===== src/rtl/inst_lane_queue.sv =====
// ---------------------------------------------------------------------------
// inst_lane_queue
//   Multi-lane in-order instruction queue sitting between the fetch lanes and
//   the issue lanes. Up to IN_LANES instructions are accepted per cycle and up
//   to OUT_LANES of the oldest entries are presented per cycle, backed by a
//   DEPTH-entry circular buffer. A flush empties the queue on a redirect.
//
// Ports
//   clk          clock, all state updates on the rising edge
//   rst          synchronous active-high reset
//   flush        synchronous queue clear (redirect)
//   in_valid     per-lane: fetch lane i presents an instruction
//   in_allowIn   per-lane: queue can take lane i this cycle
//   in_data      lane i at [i*DATA_W +: DATA_W]
//   out_valid    per-lane: issue lane j holds the j-th oldest entry
//   out_allowIn  per-lane: issue lane j takes its entry this cycle
//   out_data     lane j at [j*DATA_W +: DATA_W], zero when not valid
//   count        registered occupancy
//
// DEPTH must be a power of two (pointers wrap by natural overflow), at least
// 2, and no smaller than either lane count.
// ---------------------------------------------------------------------------
module inst_lane_queue #(
    parameter int IN_LANES  = 4,
    parameter int OUT_LANES = 4,
    parameter int DEPTH     = 16,
    parameter int DATA_W    = 32
) (
    input  logic                          clk,
    input  logic                          rst,
    input  logic                          flush,
    input  logic [IN_LANES-1:0]           in_valid,
    output logic [IN_LANES-1:0]           in_allowIn,
    input  logic [IN_LANES*DATA_W-1:0]    in_data,
    output logic [OUT_LANES-1:0]          out_valid,
    input  logic [OUT_LANES-1:0]          out_allowIn,
    output logic [OUT_LANES*DATA_W-1:0]   out_data,
    output logic [$clog2(DEPTH+1)-1:0]    count
);

    localparam int PTR_W = $clog2(DEPTH);
    localparam int CNT_W = $clog2(DEPTH + 1);

    logic [DATA_W-1:0] storage [DEPTH];
    logic [PTR_W-1:0]  headPtr;
    logic [PTR_W-1:0]  tailPtr;
    logic [CNT_W-1:0]  freeSlots;
    logic [CNT_W-1:0]  nEnq;
    logic [CNT_W-1:0]  nDeq;

    // Free space comes from the registered count only: a slot released by a
    // dequeue this cycle is not offered to the fetch side until next cycle,
    // which keeps in_allowIn free of any path from out_allowIn.
    assign freeSlots = CNT_W'(DEPTH) - count;

    // Enqueue side: in_allowIn is a thermometer from lane 0. Acceptance stops
    // at the first lane that is not both valid and allowed, so instructions
    // behind a bubble are never written and program order is preserved.
    always_comb begin : enqLanes
        logic run;
        logic laneOk;
        run        = 1'b1;
        laneOk     = 1'b0;
        nEnq       = '0;
        in_allowIn = '0;
        for (int i = 0; i < IN_LANES; i++) begin
            laneOk        = !rst && (32'(freeSlots) > i);
            in_allowIn[i] = laneOk;
            if (run && in_valid[i] && laneOk) begin
                nEnq = nEnq + CNT_W'(1);
            end else begin
                run = 1'b0;
            end
        end
    end

    // Dequeue side: lane j shows the j-th oldest entry. As with enqueue, a
    // take on lane j only counts if every lower lane was also taken.
    always_comb begin : deqLanes
        logic run;
        logic laneVld;
        run       = 1'b1;
        laneVld   = 1'b0;
        nDeq      = '0;
        out_valid = '0;
        out_data  = '0;
        for (int j = 0; j < OUT_LANES; j++) begin
            laneVld      = !rst && (32'(count) > j);
            out_valid[j] = laneVld;
            if (laneVld) begin
                out_data[j*DATA_W +: DATA_W] = storage[headPtr + PTR_W'(j)];
            end
            if (run && laneVld && out_allowIn[j]) begin
                nDeq = nDeq + CNT_W'(1);
            end else begin
                run = 1'b0;
            end
        end
    end

    // Control state. rst wins over flush; both drop every entry and discard
    // whatever enqueue/dequeue was happening in the same cycle.
    always_ff @(posedge clk) begin
        if (rst || flush) begin
            headPtr <= '0;
            tailPtr <= '0;
            count   <= '0;
        end else begin
            headPtr <= headPtr + PTR_W'(nDeq);
            tailPtr <= tailPtr + PTR_W'(nEnq);
            count   <= count + nEnq - nDeq;
        end
    end

    // Storage is never cleared; entries are only meaningful between head and
    // tail. Writes are suppressed on flush so a discarded enqueue leaves no
    // trace. Under rst nEnq is already zero because in_allowIn is forced low.
    always_ff @(posedge clk) begin
        if (!flush) begin
            for (int i = 0; i < IN_LANES; i++) begin
                if (32'(nEnq) > i) begin
                    storage[tailPtr + PTR_W'(i)] <= in_data[i*DATA_W +: DATA_W];
                end
            end
        end
    end

endmodule

===== config.mk =====
export PLATFORM = asap7
export DESIGN_NAME = inst_lane_queue
export DESIGN_NICKNAME = d
export VERILOG_FILES = /design/src/rtl/inst_lane_queue.sv
export SDC_FILE = /design/constraint.sdc
export NUM_CORES = 2
export LEC_CHECK = 0
export BUFFER_PORTS_ARGS = -buffer_cell BUFx4_ASAP7_75t_R
export CAP_MARGIN = 20
export CORE_ASPECT_RATIO = 0.5
export CORE_UTILIZATION = 50
export CORNER = TC
export DETAILED_ROUTE_END_ITERATION = 16
export PLACE_DENSITY = 0.69
export REMOVE_ABC_BUFFERS = 1
export SYNTH_ARGS = -nofsm -noshare
export SYNTH_HDL_FRONTEND = slang
export SYNTH_SLANG_ARGS = --single-unit

===== constraint.sdc =====
# times in ps, capacitances in fF
create_clock -name clk -period 950 [get_ports clk]
set_input_delay 95 -clock clk [delete_from_list [all_inputs] [get_ports clk]]
set_output_delay 95 -clock clk [all_outputs]
set_load 2 [all_outputs]

==> metrics <==
Setup TNS 0 ps; clk_skew around 16 ps; PwrDens around 3700 nW/um^2; reg2reg path depth 10; min-delay src in_data[101]; GRT overflow 0; DR pass1 iterations 9; gr usage total between 20% and 30%; setup bufs post-CTS 0; Routed WL roughly 37000 um; M4 Track Usage GR 16.5%; Mapped Area roughly 830 sq um; failing checks max-slew violations; crit-path max FO 90; Ys Warns 1; cell count of the worst hold path 2; Startpoint Class flop; remaining antenna violation count after routing 0; Vias/cell roughly 12; final instance area ~830 sq um; fmax between 1000 and 1500 MHz; busiest layer in global routing M2; initial detailed-routing violation count 3428; maximum vdd ir drop between 2 and 2.5 mV; Cells after Synth 7639; RR Startpoint count[3]; dpl cells between 7000 and 8000; Die W slightly below 60 um; Initial Utilization roughly half; DPL Wire Length about 21000 um; cts bufs inserted 30; grt M2 use 47.1%; final setup vio count 0; Max Cap Viol 0; data arrival time of the critical path a little under 800 ps; Final nets between 7000 and 8000; synth cell count leaders 1193 x AO21x1, 964 x BUFx2, 806 x OA211x2; Lkg Pwr between 800 and 900 nW; average size of a mapped cell roughly 0.11 sq um; share of the synthesized area in the top cell type a little under a fifth; first-pass GRT wire length approximately 48000 um; WL M2 approximately 9500 um; crit share post-route 91.9%; Sink Count roughly 530; Area Overhead vs Synth 0.00710%; biggest area consumer among synthesized cells DFFHQNx1; R2R setup slack 126 ps; relative slew slack -15.5%; ys async rst share 0%; M4 WL post-DR 9620 um; FF-to-FF End storage[15][27]; DR WL/cell 4.90 um; share of layout cells above drive strength 1 approximately a third; Slew Viols, Final approximately 130; Area after DPL 812 sq um; hold path endpoint storage[1][5]; pin count of the biggest net entering global routing approximately 140; Non-Filler Instances 7461; area of the core ~1600 sq um; FF+latch count, synth 525; clock slew at reported path FFs between 20 and 25 ps; io pins 280; Hold Violations, Final 0; die height roughly 31 um; Root Driver BUFx16f; ys flop type DFFHQNx1; synth top area cells DFFHQNx1 18%, AO21x1 13%, OA211x2 11%; port buffer count about 280; Req. time, crit path ~860 ps; WS Path Type reg2out; Antenna diodes 0; element type at the critical path end output port; post-cts resize count 0; vias in the first global route 69425; DRC 0; most frequent cell after synthesis AO21x1; Die ar. 1840 sq um; Distinct cells, synth 46; sequential element share of the synthesized area between 10% and 20%; Worst-Margin Slew around 370 ps; CTS tree done; Hold WC Path Type in2reg; Worst-Skew Late Latency about 100 ps; GPL Wtd Cong between 0.6 and 0.7; clk buf depth 3; outcome finished with violations; hold buffers post-CTS 0; M3 routed WL roughly 15000 um; Final Critical Period ~870 ps; Util after Layout roughly 50%; H-tree depth 1; M3 usage 39.2%; Site Rows ~110; unrepaired setup endpoints after global routing false; via count 86612
[through the flow]
stage          setup WS (ps)  total power [mW]  hold WS [ps]
2_1_floorplan          -4928              2.21          69.1
3_3_place_gp             183              2.41          71.1
3_5_place_dp             175              2.41          71.3
4_1_cts                  167              3.06          28.3
5_1_grt                  119              3.15          37.8
6_report                76.7              3.11          37.5
[layout by cell type (no fill, tap or decap), drive strengths merged, types with 320 or more instances in the layout]
| cell | instances |
|---|---|
| OA211 | 806 |
| BUF | 505 |
| AO221 | 338 |
| DFFHQN | 525 |
| NAND2 | 573 |
| INV | 429 |
| OR3 | 320 |
| AND2 | 491 |
| AO21 | 1194 |
| OA21 | 391 |
[logic make-up after synthesis]
logic type               share of synthesized area (%)
buffers and inverters                             11.2
AND/OR/NAND/NOR                                   25.6
adder cells (fa/ha/maj)                          0.228
flip-flops                                        18.4
AO/OA/AOI/OAI                                     44.2
XOR/XNOR                                         0.328
[flip-flops by register name, summed over array words and instances, names as in the netlist]
signal	flops
storage	512
count	5
tailPtr	4
headPtr	4
[critical path, cell delays in order (launching register included)]
cell and delay (ps):
DFFHQNx3 130, BUFx6f 75, BUFx6f 47, OA211x2 118, OR3x1 32, AND3x1 20
AO21x1 23, AND3x1 25, BUFx4 32
[routing by layer]
layer  up-vias  part of all wire (%)
M7           -                  0.10
M6          18                  0.94
M5         298                   6.0
M4        2253                    26
M3       12940                    41
M2       43864                    26
M1       27239                     -
[final cells by class]
type / count / area [sq um]
flip-flops and latches: 525 / 153
well taps: 320 / 9.33
clock inverters: 6 / 0.496
clock buffers: 49 / 17.4
repair buffers: 456 / 47.0
inverters: 423 / 18.8
multi-input cells: 5682 / 584
fillers: 8914 / 817
[how the worst max path moves through the flow]
stage                from              end  slack (ps)
4_1_cts        headPtr[1]    out_data[123]         167
3_5_place_dp          rst  storage[15][31]         175
5_1_grt        headPtr[1]     out_data[91]         119
3_3_place_gp          rst  storage[15][29]         183
2_1_floorplan  headPtr[0]     out_data[15]       -4928
6_report       headPtr[1]     out_data[91]          77
[power breakdown]
group	total [mW]	internal [mW]	switching (mW)
Combinational	1.51	0.817	0.688
Clock	0.686	0.411	0.275
Sequential	0.922	0.815	0.106
Note: power is estimated with default switching activity, not from simulation.
